Note: the PDK is modified. The flow below ran on ASAP7 with modified .lib files, in which the cells' delays, pin capacitances and power were randomly rescaled. The results are therefore not those of the original ASAP7. The other PDK files (.lef, .gds, wire RC) are unchanged.

**src/rtl/mem_stage_lsu.sv**
```systemverilog
// MEM-stage load/store unit: initiator side of the data-memory port.
// Latches one request per access, holds the memory strobes for WAIT_CYCLES
// cycles, captures load data and stalls the pipeline until the access
// has finished.
//
// state  | meaning
// -------+-------------------------------------------------------------
// IDLE   | ready for a request; accepts when Req_Valid and no Flush
// ACCESS | strobes held, cnt counts down to 0, then data is sampled
// RESP   | Done pulse; Load_Valid for unflushed loads; pipeline advances
module mem_stage_lsu #(
   parameter int ADDR_W      = 10,
   parameter int DATA_W      = 16,
   parameter int WAIT_CYCLES = 2
) (
   input  logic              Clk,
   input  logic              Rst,
   input  logic              Req_Valid,
   input  logic              Req_Write,
   input  logic [ADDR_W-1:0] Req_Addr,
   input  logic [DATA_W-1:0] Req_Wdata,
   input  logic              Flush,
   output logic              Req_Ready,
   output logic              Stall,
   output logic              Done,
   output logic              Load_Valid,
   output logic [DATA_W-1:0] Load_Data,
   output logic [ADDR_W-1:0] Mem_Address,
   output logic [DATA_W-1:0] Mem_Write_Data,
   output logic              Mem_Read,
   output logic              Mem_Write,
   input  logic [DATA_W-1:0] Mem_Read_Data
);

   typedef enum logic [1:0] {
      IDLE   = 2'd0,
      ACCESS = 2'd1,
      RESP   = 2'd2
   } state_t;

   // Counter preload so that the strobes stay high for exactly WAIT_CYCLES cycles.
   localparam logic [3:0] CNT_INIT = 4'(WAIT_CYCLES - 1);

   state_t            state_q;
   logic [3:0]        cnt_q;
   logic              is_wr_q;
   logic              killed_q;
   logic [ADDR_W-1:0] addr_q;
   logic [DATA_W-1:0] wdata_q;
   logic [DATA_W-1:0] load_data_q;
   logic              rd_q;
   logic              wr_q;

   // Access sequencer: request capture, strobe timing, load-data capture and flush tracking.
   always_ff @(posedge Clk) begin
      if (Rst) begin
         state_q     <= IDLE;
         cnt_q       <= 4'd0;
         is_wr_q     <= 1'b0;
         killed_q    <= 1'b0;
         addr_q      <= '0;
         wdata_q     <= '0;
         load_data_q <= '0;
         rd_q        <= 1'b0;
         wr_q        <= 1'b0;
      end else begin
         case (state_q)
            IDLE: begin
               if (Req_Valid && !Flush) begin
                  addr_q   <= Req_Addr;
                  wdata_q  <= Req_Wdata;
                  is_wr_q  <= Req_Write;
                  rd_q     <= !Req_Write;
                  wr_q     <= Req_Write;
                  cnt_q    <= CNT_INIT;
                  killed_q <= 1'b0;
                  state_q  <= ACCESS;
               end
            end
            ACCESS: begin
               // A flushed load still completes on the bus; only its result is suppressed.
               if (Flush && !is_wr_q)
                  killed_q <= 1'b1;
               if (cnt_q == 4'd0) begin
                  if (!is_wr_q)
                     load_data_q <= Mem_Read_Data;
                  rd_q    <= 1'b0;
                  wr_q    <= 1'b0;
                  state_q <= RESP;
               end else begin
                  cnt_q <= cnt_q - 4'd1;
               end
            end
            RESP: begin
               state_q <= IDLE;
            end
            default: begin
               state_q <= IDLE;
            end
         endcase
      end
   end

   // Handshake and pipeline control decoded from state; the old request is
   // still present during RESP, so Req_Ready must stay low there.
   always_comb begin
      Req_Ready  = (state_q == IDLE);
      Stall      = ((state_q == IDLE) && Req_Valid && !Flush) || (state_q == ACCESS);
      Done       = (state_q == RESP);
      Load_Valid = (state_q == RESP) && !is_wr_q && !killed_q && !Flush;
   end

   assign Load_Data      = load_data_q;
   assign Mem_Address    = addr_q;
   assign Mem_Write_Data = wdata_q;
   assign Mem_Read       = rd_q;
   assign Mem_Write      = wr_q;

endmodule

```
**config.mk**
```make
export PLATFORM = asap7
export DESIGN_NAME = mem_stage_lsu
export DESIGN_NICKNAME = d
export VERILOG_FILES = /design/src/rtl/mem_stage_lsu.sv
export SDC_FILE = /design/constraint.sdc
export NUM_CORES = 1
export LEC_CHECK = 0
export BC_NLDM_LIB_FILES = /design/modified/asap7sc7p5t_AO_RVT_FF_nldm_211120.lib /design/modified/asap7sc7p5t_INVBUF_RVT_FF_nldm_220122.lib /design/modified/asap7sc7p5t_OA_RVT_FF_nldm_211120.lib /design/modified/asap7sc7p5t_SIMPLE_RVT_FF_nldm_211120.lib /design/modified/asap7sc7p5t_SEQ_RVT_FF_nldm_220123.lib
export BUFFER_PORTS_ARGS = -buffer_cell BUFx2_ASAP7_75t_R
export CORE_UTILIZATION = 52
export CORNER = BC
export DETAILED_ROUTE_END_ITERATION = 10
export PLACE_DENSITY = 0.88
export SYNTH_ARGS = -nofsm -noshare
export SYNTH_HDL_FRONTEND = slang
export SYNTH_SLANG_ARGS = --single-unit
export TNS_END_PERCENT = 10
```
**constraint.sdc**
```tcl
# times in ps, capacitances in fF
create_clock -name Clk -period 140 [get_ports Clk]
set_input_delay 14 -clock Clk [delete_from_list [all_inputs] [get_ports Clk]]
set_output_delay 14 -clock Clk [all_outputs]
set_load 1 [all_outputs]
```
**asap7_excerpts/config.mk**
```make
# Excerpt of asap7/config.mk
# The design's config.mk overrides what is set with ?=.
export DONT_USE_CELLS          = *x1p*_ASAP7* *xp*_ASAP7*
export DONT_USE_CELLS          += SDF* ICG*
export IO_PLACER_H             ?= M4
export IO_PLACER_V             ?= M5
export PLACE_DENSITY ?= 0.60
export MIN_ROUTING_LAYER       ?= M2
export MIN_CLK_ROUTING_LAYER   ?= M4
export MAX_ROUTING_LAYER       ?= M7
```
**asap7_excerpts/tech.lef**
```lef
# Excerpt of asap7/lef/asap7_tech_1x_201209.lef
LAYER M1
  TYPE ROUTING ;
  DIRECTION VERTICAL ;
  PITCH 0.036 ;
  WIDTH 0.018 ;
END M1
LAYER M2
  TYPE ROUTING ;
  DIRECTION HORIZONTAL ;
  WIDTH 0.018 ;
  PITCH 0.045 0.036 ;
END M2
LAYER M3
  TYPE ROUTING ;
  DIRECTION VERTICAL ;
  PITCH 0.036 ;
  WIDTH 0.018 ;
END M3
LAYER M4
  TYPE ROUTING ;
  DIRECTION HORIZONTAL ;
  PITCH 0.048 ;
  WIDTH 0.024 ;
END M4
LAYER M5
  TYPE ROUTING ;
  DIRECTION VERTICAL ;
  PITCH 0.048 ;
  WIDTH 0.024 ;
END M5
LAYER M6
  TYPE ROUTING ;
  DIRECTION HORIZONTAL ;
  PITCH 0.064 ;
  WIDTH 0.032 ;
END M6
LAYER M7
  TYPE ROUTING ;
  DIRECTION VERTICAL ;
  PITCH 0.064 ;
  WIDTH 0.032 ;
  TYPE ROUTING ;
  DIRECTION VERTICAL ;
END M7
# Excerpt of asap7/lef/asap7sc7p5t_28_R_1x_220121a.lef
SITE asap7sc7p5t
  CLASS CORE ;
  SIZE 0.054 BY 0.270 ;
END asap7sc7p5t
```
**asap7_excerpts/setRC.tcl**
```tcl
# Excerpt of asap7/setRC.tcl
# kohm/um and fF/um, for estimates until the routed wires are extracted.
set_layer_rc -layer M2 -resistance 4.62311E-02 -capacitance 1.84542E-01
set_layer_rc -layer M3 -resistance 3.63251E-02 -capacitance 1.53955E-01
set_layer_rc -layer M4 -resistance 2.03083E-02 -capacitance 1.89434E-01
set_layer_rc -layer M5 -resistance 1.93005E-02 -capacitance 1.71593E-01
set_layer_rc -layer M6 -resistance 1.18619E-02 -capacitance 1.76146E-01
set_layer_rc -layer M7 -resistance 1.25311E-02 -capacitance 1.47030E-01
set_wire_rc -signal -resistance 3.23151E-02 -capacitance 1.73323E-01
set_wire_rc -clock -resistance 5.13971E-02 -capacitance 1.44549E-01
```
**asap7_excerpts/modified/cells.lib**
```liberty
/* Modified .lib (not the original ASAP7 values) */
/* An excerpt, not the whole library; the values are the modified ones that the flow read. It holds,
   for a selection of cell families, the type with the most instances after synthesis of the first
   run. It also covers part of the worst setup path after layout of the first run. Some of that
   path's arcs have their delay table, with only the index points near the path's slews and loads.
   The other tables are samples, cut to their first index points. Units and nominal conditions, the
   same in each file, are given once. Other cells, attributes and tables are omitted. */
/* /design/modified/asap7sc7p5t_AO_RVT_FF_nldm_211120.lib (modified) */
library (asap7sc7p5t_AO_RVT_FF_nldm_211120) {
  delay_model : table_lookup;
  capacitive_load_unit (1,ff);
  leakage_power_unit : "1pW";
  time_unit : "1ps";
  voltage_unit : "1V";
  input_threshold_pct_fall : 50;
  input_threshold_pct_rise : 50;
  nom_voltage : 0.77;
  output_threshold_pct_fall : 50;
  output_threshold_pct_rise : 50;
  slew_lower_threshold_pct_fall : 10;
  slew_lower_threshold_pct_rise : 10;
  slew_upper_threshold_pct_fall : 90;
  slew_upper_threshold_pct_rise : 90;
  lu_table_template (delay_template_7x7_x1) {
    variable_1 : input_net_transition;
    variable_2 : total_output_net_capacitance;
  }
  cell (AO32x1_ASAP7_75t_R) {
    area : 0.11664;
    leakage_power () {
      value : 71.3234;
    }
    pin (Y) {
      direction : output;
      function : "(A1 * A2 * A3) + (B1 * B2)";
      max_capacitance : 46.08;
      timing () {
        related_pin : "A1";
        timing_sense : positive_unate;
        timing_type : combinational;
        cell_rise (delay_template_7x7_x1) {
          index_1 ("5, 10, 20");
          index_2 ("0.72, 1.44, 2.88");
          values ( \
            "9.3802, 10.8772, 13.4273", \
            "10.1376, 11.6313, 14.1858", \
            "11.6604, 13.1515, 15.71" \
          );
        }
      }
    }
    pin (A1) {
      direction : input;
      capacitance : 0.49478;
    }
    pin (A2) {
      direction : input;
      capacitance : 0.418066;
    }
    pin (A3) {
      direction : input;
      capacitance : 0.460529;
    }
    pin (B1) {
      direction : input;
      capacitance : 0.432459;
    }
    pin (B2) {
      direction : input;
      capacitance : 0.394349;
    }
  }
}
/* /design/modified/asap7sc7p5t_INVBUF_RVT_FF_nldm_220122.lib (modified) */
library (asap7sc7p5t_INVBUF_RVT_FF_nldm_211120) {
  lu_table_template (delay_template_7x7_x1) {
    variable_1 : input_net_transition;
    variable_2 : total_output_net_capacitance;
  }
  power_lut_template (power_template_7x7_x1) {
    variable_1 : input_transition_time;
    variable_2 : total_output_net_capacitance;
  }
  cell (BUFx2_ASAP7_75t_R) {
    area : 0.0729;
    leakage_power () {
      value : 74.8016;
    }
    pin (Y) {
      direction : output;
      function : "A";
      max_capacitance : 92.16;
      timing () {
        related_pin : "A";
        timing_sense : positive_unate;
        timing_type : combinational;
        cell_rise (delay_template_7x7_x1) {
          index_1 ("5, 10");
          index_2 ("1.44, 2.88");
          values ( \
            "10.2664, 12.1166", \
            "11.5, 13.3455" \
          );
        }
      }
      internal_power () {
        related_pin : "A";
        rise_power (power_template_7x7_x1) {
          index_1 ("5, 10, 20");
          index_2 ("1.44, 2.88, 5.76");
          values ( \
            "0.28614, 0.299198, 0.313058", \
            "0.277575, 0.288945, 0.302139", \
            "0.270303, 0.278247, 0.285314" \
          );
        }
      }
    }
    pin (A) {
      direction : input;
      capacitance : 0.461634;
    }
  }
  cell (BUFx6f_ASAP7_75t_R) {
    area : 0.1458;
    pin (Y) {
      direction : output;
      function : "A";
      max_capacitance : 184.32;
      timing () {
        related_pin : "A";
        timing_sense : positive_unate;
        timing_type : combinational;
        cell_fall (delay_template_7x7_x1) {
          index_1 ("5, 10, 20, 40");
          index_2 ("2.88, 5.76");
          values ( \
            "9.32968, 10.6344", \
            "10.6921, 11.9873", \
            "13.1525, 14.4678", \
            "16.6838, 18.072" \
          );
        }
      }
    }
    pin (A) {
      direction : input;
      capacitance : 1.06653;
    }
  }
  cell (INVx1_ASAP7_75t_R) {
    area : 0.04374;
    leakage_power () {
      value : 21.8529;
    }
    pin (Y) {
      direction : output;
      function : "!A";
      max_capacitance : 46.08;
    }
    pin (A) {
      direction : input;
      capacitance : 0.60167;
    }
  }
  cell (INVx2_ASAP7_75t_R) {
    area : 0.05832;
    pin (Y) {
      direction : output;
      function : "!A";
      max_capacitance : 92.16;
      timing () {
        related_pin : "A";
        timing_sense : negative_unate;
        timing_type : combinational;
        cell_fall (delay_template_7x7_x1) {
          index_1 ("10, 20, 40");
          index_2 ("1.44, 2.88, 5.76");
          values ( \
            "4.30345, 5.9292, 8.59058", \
            "5.41144, 7.58115, 10.8963", \
            "6.79118, 9.72341, 14.1498" \
          );
        }
      }
    }
    pin (A) {
      direction : input;
      capacitance : 1.162;
    }
  }
}
/* /design/modified/asap7sc7p5t_OA_RVT_FF_nldm_211120.lib (modified) */
library (asap7sc7p5t_OA_RVT_FF_nldm_211120) {
  lu_table_template (delay_template_7x7_x1) {
    variable_1 : input_net_transition;
    variable_2 : total_output_net_capacitance;
  }
  power_lut_template (power_template_7x7_x1) {
    variable_1 : input_transition_time;
    variable_2 : total_output_net_capacitance;
  }
  cell (OA211x2_ASAP7_75t_R) {
    area : 0.11664;
    leakage_power () {
      value : 124.153;
    }
    pin (Y) {
      direction : output;
      function : "(A1 * B * C) + (A2 * B * C)";
      max_capacitance : 92.16;
      timing () {
        related_pin : "A1";
        timing_sense : positive_unate;
        timing_type : combinational;
        cell_rise (delay_template_7x7_x1) {
          index_1 ("5, 10");
          index_2 ("1.44, 2.88");
          values ( \
            "14.7128, 16.9051", \
            "15.7918, 17.9113" \
          );
        }
      }
      internal_power () {
        related_pin : "C";
        when : "(!A1 * A2 * B)";
        rise_power (power_template_7x7_x1) {
          index_1 ("5, 10, 20");
          index_2 ("1.44, 2.88");
          values ( \
            "0.263639, 0.270531", \
            "0.261195, 0.267853", \
            "0.25816, 0.263785" \
          );
        }
      }
    }
    pin (A1) {
      direction : input;
      capacitance : 0.470814;
    }
    pin (A2) {
      direction : input;
      capacitance : 0.496265;
    }
    pin (B) {
      direction : input;
      capacitance : 0.380205;
    }
    pin (C) {
      direction : input;
      capacitance : 0.389117;
    }
  }
}
/* /design/modified/asap7sc7p5t_SIMPLE_RVT_FF_nldm_211120.lib (modified) */
library (asap7sc7p5t_SIMPLE_RVT_FF_nldm_250407) {
  lu_table_template (delay_template_7x7) {
    variable_1 : input_net_transition;
    variable_2 : total_output_net_capacitance;
  }
  cell (AND4x1_ASAP7_75t_R) {
    area : 0.10206;
    cell_leakage_power : 45.0283;
    leakage_power () {
      value : 45.0283;
    }
    pin (Y) {
      direction : output;
      function : "(A * B * C * D)";
      max_capacitance : 46.08;
      timing () {
        related_pin : "A";
        timing_sense : positive_unate;
        timing_type : combinational;
        cell_rise (delay_template_7x7) {
          index_1 ("5, 10, 20");
          index_2 ("0.72, 1.44");
          values ( \
            "20.7474, 23.8924", \
            "22.0092, 25.1527", \
            "24.8336, 27.9629" \
          );
        }
      }
    }
    pin (A) {
      direction : input;
      capacitance : 0.480041;
    }
    pin (B) {
      direction : input;
      capacitance : 0.448117;
    }
    pin (C) {
      direction : input;
      capacitance : 0.446841;
    }
    pin (D) {
      direction : input;
      capacitance : 0.459941;
    }
  }
  cell (NAND2x1_ASAP7_75t_R) {
    area : 0.08748;
    cell_leakage_power : 89.0878;
    leakage_power () {
      value : 89.0878;
    }
    pin (Y) {
      direction : output;
      function : "(!A) + (!B)";
      max_capacitance : 46.08;
      timing () {
        related_pin : "B";
        timing_sense : negative_unate;
        timing_type : combinational;
        cell_rise (delay_template_7x7) {
          index_1 ("5, 10, 20");
          index_2 ("0.72, 1.44");
          values ( \
            "4.98369, 6.64967", \
            "6.2431, 7.93311", \
            "8.03696, 10.272" \
          );
        }
      }
    }
    pin (A) {
      direction : input;
      capacitance : 0.884764;
    }
    pin (B) {
      direction : input;
      capacitance : 0.886051;
    }
  }
  cell (NOR2x1_ASAP7_75t_R) {
    area : 0.08748;
    cell_leakage_power : 37.6158;
    leakage_power () {
      value : 37.6158;
    }
    pin (Y) {
      direction : output;
      function : "(!A * !B)";
      max_capacitance : 46.08;
      timing () {
        related_pin : "A";
        timing_sense : negative_unate;
        timing_type : combinational;
        cell_rise (delay_template_7x7) {
          index_1 ("5, 10");
          index_2 ("0.72, 1.44, 2.88");
          values ( \
            "6.6585, 8.51233, 12.1382", \
            "7.85451, 9.76751, 13.4115" \
          );
        }
      }
    }
    pin (A) {
      direction : input;
      capacitance : 0.893341;
    }
    pin (B) {
      direction : input;
      capacitance : 0.905436;
    }
  }
  cell (OR2x2_ASAP7_75t_R) {
    area : 0.08748;
    cell_leakage_power : 95.0511;
    leakage_power () {
      value : 95.0511;
    }
    pin (Y) {
      direction : output;
      function : "(A) + (B)";
      max_capacitance : 92.16;
    }
    pin (A) {
      direction : input;
      capacitance : 0.43633;
    }
    pin (B) {
      direction : input;
      capacitance : 0.434752;
    }
  }
  cell (OR4x1_ASAP7_75t_R) {
    area : 0.10206;
    pin (Y) {
      direction : output;
      function : "(A) + (B) + (C) + (D)";
      max_capacitance : 46.08;
      timing () {
        related_pin : "D";
        timing_sense : positive_unate;
        timing_type : combinational;
        cell_fall (delay_template_7x7) {
          index_1 ("5, 10, 20");
          index_2 ("1.44, 2.88");
          values ( \
            "23.8183, 27.7722", \
            "24.4843, 28.434", \
            "25.7562, 29.7057" \
          );
        }
      }
    }
    pin (A) {
      direction : input;
      capacitance : 0.499267;
    }
    pin (B) {
      direction : input;
      capacitance : 0.46637;
    }
    pin (C) {
      direction : input;
      capacitance : 0.465374;
    }
    pin (D) {
      direction : input;
      capacitance : 0.479137;
    }
  }
}
/* /design/modified/asap7sc7p5t_SEQ_RVT_FF_nldm_220123.lib (modified) */
library (asap7sc7p5t_SEQ_RVT_FF_nldm_220123) {
  lu_table_template (delay_template_7x7) {
    variable_1 : input_net_transition;
    variable_2 : total_output_net_capacitance;
  }
  power_lut_template (passive_power_template_7x1) {
    variable_1 : input_transition_time;
  }
  cell (DFFHQNx1_ASAP7_75t_R) {
    area : 0.2916;
    leakage_power () {
      value : 108.503;
    }
    pin (QN) {
      direction : output;
      function : "IQN";
      max_capacitance : 46.08;
      timing () {
        related_pin : "CLK";
        timing_sense : non_unate;
        timing_type : rising_edge;
        cell_rise (delay_template_7x7) {
          index_1 ("20, 40");
          index_2 ("1.44, 2.88, 5.76");
          values ( \
            "30.5065, 34.5363, 41.2837", \
            "33.2533, 37.2817, 44.0283" \
          );
        }
      }
    }
    pin (CLK) {
      direction : input;
      capacitance : 0.469809;
      internal_power () {
        when : "(!D * !QN)";
        fall_power (passive_power_template_7x1) {
          index_1 ("5, 10, 20");
          values ( \
            "0.927021, 0.919538, 0.912879" \
          );
        }
      }
    }
    pin (D) {
      direction : input;
      capacitance : 0.559215;
    }
    ff (IQN,IQNN) {
      clocked_on : "CLK";
      next_state : "!D";
    }
  }
}
```
Results with the modified .lib:
* Word level (Yosys, flattened, before mapping)
Cells that the tools add are included.
** Word-level totals
- Flip-flop bits (word level) :: 52
- Latch bits :: 0
- Bits in writable memories :: 0
- Bits in read-only memories :: 0
- Input bits :: 47
- Output and inout bits :: 48
- Logic and storage cells :: 52
- Memories kept :: 0
** Cells by class
- $add $sub $neg :: 1
- $mul :: 0
- Divide/modulo/power cells :: 0
- Magnitude comparators :: 0
- Equality and inequality tests :: 6
- Shifts and indexed selects :: 0
- Muxes and demuxes :: 14
- Bitwise gates (word level) :: 1
- Reductions and logical operators :: 21
** Operator list (count)
- $reduce_and A3 Y1 :: 4
- $mux W4 :: 2
- $pmux W4 S2 :: 1
- $logic_and A1 B1 Y1 :: 7
- $ne A2 B2 Y1 const B :: 3
- $pmux W1 S2 :: 3
- $mux W1 :: 5
- $logic_not A1 Y1 :: 4
- $logic_not A4 Y1 :: 1
- $mux W2 :: 2
- $pmux W2 S2 :: 1
- $reduce_and A2 Y1 :: 2
- $sub A4 B1 Y4 const B :: 1
- $eq A2 B1 Y1 const B :: 1
- $eq A2 B2 Y1 const B :: 1
- $logic_not A2 Y1 :: 1
- $ne A2 B1 Y1 const B :: 1
- $reduce_bool A2 Y1 :: 1
- $logic_or A1 B1 Y1 :: 1
- $not A1 Y1 :: 1

* Logic depth before layout (Yosys ltp)
Gate-level depths: netlist of the first run.
- Depth after elaboration :: 4
- Gate-level depth with buffers :: 8
- Gate-level depth less buffers :: 4

* Worst setup path after synthesis of the first run
Ideal clock, no wire load.
- Path kind :: flip-flop to flip-flop
- Start :: register cnt_q[0]
- End :: register load_data_q[10] (netlist: Load_Data[10])
- Library setup time :: 10.9 ps
- Data arrival time :: 121.4 ps
- Required time :: 129.1 ps
- Slack :: 7.7 ps
- Stages on the path, launching flop included :: 9
- Buffers on the path :: 4
- Period minus slack after synthesis :: 132.3 ps
- Path through :: DFFHQNx1 BUFx6f NAND2x2 OR5x1 BUFx6f BUFx12f NAND2x1 OA211x2 BUFx6f
** On the way
- Longest elaborated chain between the ends :: 2
** RTL lines
- start: declaration :: line 45 : logic [3:0] cnt_q;
- start signal: assignment :: line 91 : cnt_q <= cnt_q - 4'd1;
- $logic_not A4 Y1 :: line 84 : if (cnt_q == 4'd0) begin
- $reduce_and A3 Y1 (no line)
- end signal: assignment :: line 86 : load_data_q <= Mem_Read_Data;
- end: declaration :: line 50 : logic [DATA_W-1:0] load_data_q;
No other way between the ends.
A chain may end at the register's enable or synchronous reset.

* Worst setup path after layout of the first run
- Start :: register state_q[0]
- End :: output Stall
** On the way
- Longest elaborated chain between the ends :: 4
- Elaborated cells on any way between the ends :: 5
- Classes of those cells :: eq/ne (1); reduce/logical (4)
** RTL lines
- start: declaration :: line 44 : state_t state_q;
- start signal: assignment :: line 57 : state_q <= IDLE;
- start signal: assignment :: line 77 : state_q <= ACCESS;
- start signal: assignment :: line 89 : state_q <= RESP;
- $logic_not A2 Y1 :: line 108 : Stall = ((state_q == IDLE) && Req_Valid && !Flush) || (state_q == ACCESS);
- $logic_and A1 B1 Y1 (2 in a row) :: line 108
- $logic_or A1 B1 Y1 * :: line 108
- end: declaration :: line 24 : output logic Stall,
Mark *: on every way between the ends. The rest lies on a longest branch, timed or not.

* Cells and area after synthesis of the first run, for the excerpt's cell types
** Cells by type
- DFFHQNx1 :: count 52, area 15.163 µm²
- INVx1 :: count 51, area 2.231 µm²
- OA211x2 :: count 44, area 5.132 µm²
- BUFx2 :: count 35, area 2.552 µm²
- OR2x2 :: count 27, area 2.362 µm²
- NAND2x1 :: count 19, area 1.662 µm²
- BUFx6f :: count 17, area 2.479 µm²
- NOR2x1 :: count 4, area 0.350 µm²
- AND4x1 :: count 3, area 0.306 µm²
- AO32x1 :: count 2, area 0.233 µm²
- OR4x1 :: count 2, area 0.204 µm²
- INVx2 :: count 1, area 0.058 µm²
- other types (16) :: count 30, area 3.455 µm²
- all cells :: count 287, area 36.188 µm²

* Slew, load and delay along the final worst setup path of the first run
Loads are pin plus wire capacitance. Wire resistance can move a delay away from a plain table lookup.
** Start of the path
- Path kind :: flip-flop to output port
- Clock arrival at the launching flip-flop :: 30.6 ps
** Arcs
- DFFHQNx1 :: timing arc CLK->QN, edge in and out rise->rise, wire delay to the input 0.0 ps, slew at the input 24.5 ps, fanout 3, load capacitance 2.55 fF, arc delay 34.1 ps, output arrival 64.8 ps
- INVx2 :: timing arc A->Y, edge in and out rise->fall, wire delay to the input 0.2 ps, slew at the input 18.0 ps, fanout 2, load capacitance 1.20 fF, arc delay 4.8 ps, output arrival 69.7 ps
- OR4x1 :: timing arc D->Y, edge in and out fall->fall, wire delay to the input 0.0 ps, slew at the input 5.5 ps, fanout 2, load capacitance 1.71 fF, arc delay 24.6 ps, output arrival 94.3 ps
- BUFx6f :: timing arc A->Y, edge in and out fall->fall, wire delay to the input 0.1 ps, slew at the input 12.9 ps, fanout 5, load capacitance 3.49 fF, arc delay 11.5 ps, output arrival 105.9 ps
- NAND2x1 :: timing arc B->Y, edge in and out fall->rise, wire delay to the input 0.7 ps, slew at the input 5.8 ps, fanout 1, load capacitance 0.59 fF, arc delay 4.9 ps, output arrival 111.5 ps
- BUFx2 :: timing arc A->Y, edge in and out rise->rise, wire delay to the input 0.0 ps, slew at the input 7.2 ps, fanout 1, load capacitance 1.11 fF, arc delay 10.4 ps, output arrival 121.9 ps
** At the end point
- Data arrival time :: 122.0 ps
- Required time :: 126.0 ps
- Slack :: 4.0 ps

Results with the modified .lib:
==> metrics.md, run 1 <==
| Metric | Value |
|---|---|
| Worst Path Required | 126 ps |
| Switching portion of total power | 0.2070 |
| Worst path max stage delay | 34 ps |
| Non-Filler Instances | 419 |
| Critical Path End Type | output port |
| #FFs+latches synth | 52 |
| Fin crit share | 0.9713 |
| Initial drt markers | 55 |
| Seq pwr share | 0.618 |
| Layout Area Growth over Synthesis | 15.63% |
| Worst-Margin Slew | 35.81 ps |
| Commonest non-fill, non-tap cell in the layout | BUFx2 |
| Pwr/cell area | 30540 mW/mm2 |
| Largest net degree at the start of global routing | 33 |
| DRT Wirelength | 647 um |
| Min cycle time layout | 136.0 ps |
| Dpl cells | 387 |
| Final Util | 0.6212 |
| Global-route wire length before repair | 1.046 mm |
| Antenna viol nets, final | 0 |
| Yosys warnings | 1 |
| Synth top area share | 0.4190 |
| Leakage | 23.45 nW |
| Vias in the first global route | 2348 |
| Vias | 2444 |
| Bufs on Longest Clock Path | 2 |
| Worst Hold Class | in2reg |
| Switching pwr | 0.2646 mW |
| Clock share of power | 0.179 |
| Area leader, netlist | DFFHQNx1 |
| CP Buf/Inv Count | 3 |
| Critical-path cell list | INVx2, OR4x1, BUFx6f, NAND2x1, BUFx2 |
| Part of the Yosys area used for sequential elements | 0.4190 |
| Slew headroom | 0.8881 |
| Clock root buffer | BUFx2 |
| Fin. max-slew vios | 0 |
| Die area | 107.0 um2 |
| Syn avg cell area | 0.1261 um2 |
| Nets@finish | 406 |
| Final Hold Fails | 0 |
| Crit Path Category | reg2out |
| Syn Inst Count | 287 |
| Routed len/inst | 1.544 um |
| Netlist cell types | 28 |
| CP Launch Type | register |
| Comb pwr share | 0.202 |
| First-pass iteration count of the detailed router | 3 |
| N_diodes | 0 |
| R2r setup slk | 10 ps |
| Internal Power | 1.013 mW |
| Design Power | 1.278 mW |
| Std cell rows | 30 |
| Die height | 10.34 um |
| Most frequent cells in the layout | BUFx2, DFFHQNx1, INVx1 |
| Slowest stage cell, crit path | DFFHQNx1 |
| Max IR drop VDD | 7.683 mV |
| I/O Buffers | 94 |
| Initial core utilization | 0.5372 |
| CP delay by family, top | flip-flops |
| Die X | 10.34 um |
| Cell Area, Synth | 36.19 um2 |
| Clock Latency Late Sink | 31 ps |
| Global Route Usage Sum | 0.07326 |
| Crit-path max FO | 5 |
| Vias/cell | 5.833 |
| CTS tree | done |
| RSZ-0062 raised after global routing | false |
| Synth Net Count | 334 |
| Fillers | 361 |
| I/O pin cnt | 95 |
| H-Tree Depth | 2 |
| Total negative slack | 0 ps |
| M4 routed WL | 72 um |
| Wl on M2 | 257 um |
| FMAX | 7354 MHz |
| M3 routed wirelength | 276 um |
| Post-DP HPWL | 477.7 um |
| Dpl cell area | 39.35 um2 |
| Sinks on Clock Net | 52 |
| Final clock skew | 3.180 ps |
| Placer Congestion | 0.5338 |
| Share of cells above drive strength 1 | 0.5989 |
| Crit path arrival time | 122 ps |
| Core area | 67.36 um2 |
| Post-route cell area | 41.84 um2 |
| Final setup viols | 0 |
| Reg clk slew, reported paths | 25 ps |
| DR DRC count | 0 |
| Top post-synthesis cells by area | DFFHQNx1, OA211x2, BUFx2 |
| Num CTS Buffers | 5 |
| Status | completed |
| Grt ovf | 0 |
| Max-cap violations | 0 |
-- cells in the mapped netlist --
library cell	n
AND5x1	1
AND2x4	1
AND4x1	3
BUFx6f	17
INVx2	1
OR4x1	2
OR2x4	1
BUFx2	35
AOI21x1	2
AND3x1	2
OR2x2	27
OA211x2	44
DFFHQNx1	52
NAND2x2	1
OR3x1	3
NOR2x1	4
INVx1	51
BUFx12f	2
AO33x2	1
AND3x2	1
BUFx3	8
OAI21x1	2
AND2x2	2
OA21x2	1
AO32x1	2
OR5x1	1
NAND2x1	19
NAND3x1	1
-- worst register-to-register path, stage by stage, from the launching register on --
cell and delay, ps:
DFFHQNx1 40, NAND2x2 9, OR5x1 28, BUFx6f 15, NAND2x1 17, OA211x2 15
-- stage by stage --
step	hold slack, ps	setup WS (ps)
CTS	3.637	0.4387
finish	4.042	4.021
global route	3.204	0.02770
floorplan	15.21	7.712
detailed placement	24.16	13.41
global placement	23.98	14.92
-- state kept, by name, indices dropped and copies added, names as in the netlist --
register	flops
is_wr_q	1
Load_Data	16
Mem_Write_Data	16
Mem_Address	10
cnt_q	4
killed_q	1
Mem_Write	1
state_q	2
Mem_Read	1
-- what timing repair did --
action                                 4_1_cts  5_1_grt
setup buffers                                2        3
hold buffers                                20        0
setup endpoints to repair                    2        2
gates resized for setup                      1        2
pin swaps                                    0        2
endpoints found under the hold margin       21        0
-- power by group through the flow --
| stage | combinational, mW | sequential [mW] | clock (mW) |
|---|---|---|---|
| finish | 0.259 | 0.790 | 0.229 |
| global placement | 0.235 | 0.819 | 0 |
| floorplan | 0.220 | 0.817 | 0 |
| CTS | 0.256 | 0.791 | 0.236 |
| detailed placement | 0.237 | 0.819 | 0 |
| global route | 0.270 | 0.793 | 0.245 |
-- worst paths after layout --
check,start,endpoint,cells past startpoint
setup / recovery,state_q[0]$_SDFFE_PP0P_,Stall,5
hold / removal,Req_Write,Mem_Read$_SDFFE_PP0P_,4
setup reg to reg,cnt_q[1]$_SDFFE_PP0P_,Load_Data[3]$_SDFFE_PP0P_,5
hold reg to reg,Mem_Read$_SDFFE_PP0P_,Mem_Read$_SDFFE_PP0P_,2
-- cell families (layout without fill, tap and decap cells) --
logic type	Yosys count	after routing	share of synthesized area
and+or+nand+nor	69	69	0.1769
AOI/OAI and AO/OA	52	52	0.1680
buffers and inverters	114	186	0.2361
DFF	52	52	0.4190
-- metal layers --
metal	part of all wire	track usage	up-vias
M7	0	0	-
M6	0	0	0
M5	0.062	0.03037	0
M4	0.11	0.03705	47
M3	0.43	0.1337	155
M2	0.40	0.1594	1227
M1	-	-	1015
-- area by class of cell --
| type | instances | area (um2) | share of cell area |
|---|---|---|---|
| inverters | 52 | 2.304 | 0.05505 |
| repair buffers | 127 | 9.637 | 0.2303 |
| multi-input cells | 121 | 12.48 | 0.2983 |
| clock inverters | 2 | 0.1458 | 0.003484 |
| clock buffers | 5 | 0.3645 | 0.008711 |
| flip-flops and latches | 52 | 15.16 | 0.3624 |
| well taps | 60 | 1.750 | 0.04181 |
Power figures use the tool's default switching activity.
==> run 2, diff against run 1 <==
--- a/config.mk
+++ b/config.mk
@@ -8,8 +8,10 @@
 export BC_NLDM_LIB_FILES = /design/modified/asap7sc7p5t_AO_RVT_FF_nldm_211120.lib /design/modified/asap7sc7p5t_INVBUF_RVT_FF_nldm_220122.lib /design/modified/asap7sc7p5t_OA_RVT_FF_nldm_211120.lib /design/modified/asap7sc7p5t_SIMPLE_RVT_FF_nldm_211120.lib /design/modified/asap7sc7p5t_SEQ_RVT_FF_nldm_220123.lib
 export BUFFER_PORTS_ARGS = -buffer_cell BUFx2_ASAP7_75t_R
-export CORE_UTILIZATION = 52
+export CELL_PAD_IN_SITES_DETAIL_PLACEMENT = 1
+export CELL_PAD_IN_SITES_GLOBAL_PLACEMENT = 2
+export CORE_UTILIZATION = 31
 export CORNER = BC
 export DETAILED_ROUTE_END_ITERATION = 10
-export PLACE_DENSITY = 0.88
+export PLACE_DENSITY = 0.86
 export SYNTH_ARGS = -nofsm -noshare
 export SYNTH_HDL_FRONTEND = slang
==> constraint.sdc (replaced) <==
# times in ps, capacitances in fF
create_clock -name Clk -period 140 [get_ports Clk]
set_input_delay 14 -clock Clk [delete_from_list [all_inputs] [get_ports Clk]]
set_output_delay 14 -clock Clk [all_outputs]
set_load 0.5 [all_outputs]
Results with the modified .lib:
==> metrics.md, run 2 (synthesis results as in run 1) <==
| Metric | Value |
|---|---|
| Clock Latency Late Sink | 35 ps (was 31 ps) |
| Worst Hold Class | in2reg (unchanged) |
| Post-route cell area | 42.82 um2 (was 41.84 um2) |
| Worst Path Required | 126 ps (about the same) |
| Die height | 12.80 um (was 10.34 um) |
| Largest net degree at the start of global routing | 50 (was 33) |
| Min cycle time layout | 138.8 ps (was 136.0 ps) |
| Max-cap violations | 0 (unchanged) |
| Worst-Margin Slew | 63.06 ps (was 35.81 ps) |
| Post-DP HPWL | 529.1 um (was 477.7 um) |
| Routed len/inst | 1.752 um (was 1.544 um) |
| Dpl cells | 402 (was 387) |
| Pwr/cell area | 31730 mW/mm2 (was 30540 mW/mm2) |
| Final setup viols | 0 (unchanged) |
| Global Route Usage Sum | 0.05773 (was 0.07326) |
| Slew headroom | 0.8029 (was 0.8881) |
| N_diodes | 0 (unchanged) |
| Non-Filler Instances | 439 (was 419) |
| Fin. max-slew vios | 0 (unchanged) |
| CP delay by family, top | simple AND/OR/NAND/NOR gates (was flip-flops) |
| Crit path arrival time | 125 ps (was 122 ps) |
| Placer Congestion | 0.5052 (was 0.5338) |
| Commonest non-fill, non-tap cell in the layout | BUFx2 (unchanged) |
| I/O Buffers | 94 (unchanged) |
| Hold Path Cell Cnt | 4 (unchanged) |
| Initial drt markers | 32 (was 55) |
| Std cell rows | 39 (was 30) |
| Initial core utilization | 0.3198 (was 0.5372) |
| CP Buf/Inv Count | 2 (was 3) |
| Num CTS Buffers | 5 (unchanged) |
| Fin crit share | 0.9913 (was 0.9713) |
| Crit-path max FO | 2 (was 5) |
| Most frequent cell on the critical path | BUFx3 |
| Crit Path Category | reg2out (unchanged) |
| Hold WS | 0.8855 ps (was 4.042 ps) |
| Layout Area Growth over Synthesis | 18.33% (was 15.63%) |
| CP Launch Type | register (unchanged) |
| Reg clk slew, reported paths | 19 ps (was 25 ps) |
| H-Tree Depth | 2 (unchanged) |
| Vias | 2538 (was 2444) |
| Clock root buffer | BUFx4 (was BUFx2) |
| Vias/cell | 5.781 (was 5.833) |
| Vias in the first global route | 2567 (was 2348) |
| CTS tree | done (unchanged) |
| Dpl cell area | 39.61 um2 (was 39.35 um2) |
| Die area | 163.9 um2 (was 107.0 um2) |
| Total negative slack | 0 ps (unchanged) |
| Global-route wire length before repair | 1.230 mm (was 1.046 mm) |
| Nets@finish | 407 (was 406) |
| Slowest stage cell, crit path | DFFHQNx1 (unchanged) |
| Worst Slack Setup Final | 1.213 ps (was 4.021 ps) |
| Die X | 12.80 um (was 10.34 um) |
| Crit path depth | 4 (was 5) |
| Most frequent cells in the layout | BUFx2, DFFHQNx1, INVx1 (unchanged) |
| Share of cells above drive strength 1 | 0.6039 (was 0.5989) |
| Worst reg2reg path depth | 6 (was 5) |
| Worst path max stage delay | 33 ps (was 34 ps) |
| Grt ovf | 0 (unchanged) |
| Final Hold Fails | 0 (unchanged) |
| I/O pin cnt | 95 (unchanged) |
| RSZ-0062 raised after global routing | true (was false) |
| Final clock skew | 2.518 ps (was 3.180 ps) |
| First-pass iteration count of the detailed router | 4 (was 3) |
| Max IR drop VDD | 10.19 mV (was 7.683 mV) |
| DRT Wirelength | 769 um (was 647 um) |
| DR DRC count | 0 (unchanged) |
| FMAX | 7205 MHz (was 7354 MHz) |
| DP Worst Slack | 13.50 ps (was 13.41 ps) |
| Critical Path End Type | output port (unchanged) |
| Leakage | 23.90 nW (was 23.45 nW) |
| Core area | 113.2 um2 (was 67.36 um2) |
| Sinks on Clock Net | 52 (unchanged) |
| Status | completed (unchanged) |
| Antenna viol nets, final | 0 (unchanged) |
| Critical-path cell list | BUFx3, AND2x4, AND4x1, BUFx3 (was INVx2, OR4x1, BUFx6f, NAND2x1, BUFx2) |
| Bufs on Longest Clock Path | 2 (unchanged) |
[run 2: changes by cell type in the layout (fill, tap and decap cells not counted)]
cell     before  now
BUFx2       118  113
BUFx4         0    5
BUFx3        11   12
INVx4         1    2
BUFx4f        0    1
INVx2         3    2
AND2x2        2    1
NAND2x2       1    2
AND2x4        1    2
NAND2x1      19   18
BUFx6f        3    2
INVx5         0    1
[run 2: metrics by stage]
step                        util  total power, mW
after detailed placement  0.3501            1.049
after global routing      0.3784            1.398
final                     0.3784            1.359
after floorplan                -            1.030
after CTS                 0.3744            1.365
after global placement    0.3501            1.045
[run 2: area by class of cell]
cell class                      count  area (um2)
Clock buffer                        5      0.5103
Clock inverter                      3      0.2770
Fill cell                         737       70.33
Inverter                           52       2.304
Multi-Input combinational cell    121       12.60
Sequential cell                    52       15.16
Tap cell                           78       2.274
Timing Repair Buffer              128       9.696
[run 2: what timing repair did]
item | 4_1_cts | 5_1_grt
endpoints found under the setup margin | 2 | 2
gates resized for setup | 0 | 6
hold buffers | 20 | 0
pin swaps | 2 | 1
setup buffers | 5 | 3
endpoints found under the hold margin | 22 | 0
cloned | 1 | 0
[run 2: per-layer routing]
layer	GRT usage	routed length (um)	vias to the layer above
M3	0.1057	330	155
M7	0	0	-
M1	-	-	1018
M6	0	0	0
M5	0.02082	41	0
M2	0.1322	325	1315
M4	0.02502	71	50
[run 2: worst min-delay path, cell delays in order]
cell,delay (ps)
BUFx2,8
BUFx2,10
NOR2x1,6
AO32x1,7
[run 2: worst paths after layout]
check,start,end,slack [ps]
max,state_q[0]$_SDFFE_PP0P_,Load_Valid,1
min,Req_Write,Mem_Read$_SDFFE_PP0P_,0.9
max reg2reg,state_q[1]$_SDFFE_PP0P_,Mem_Address[1]$_SDFFE_PP0P_,3
min reg2reg,Mem_Read$_SDFFE_PP0P_,Mem_Read$_SDFFE_PP0P_,30
[run 2: where the power goes]
part	leakage [nW]	total (mW)	switching, mW	internal (mW)
clock	0.469	0.311	0.186	0.125
sequential	6.11	0.794	0.0172	0.776
combinational	17.3	0.254	0.0843	0.170
total	23.9	1.36	0.288	1.07
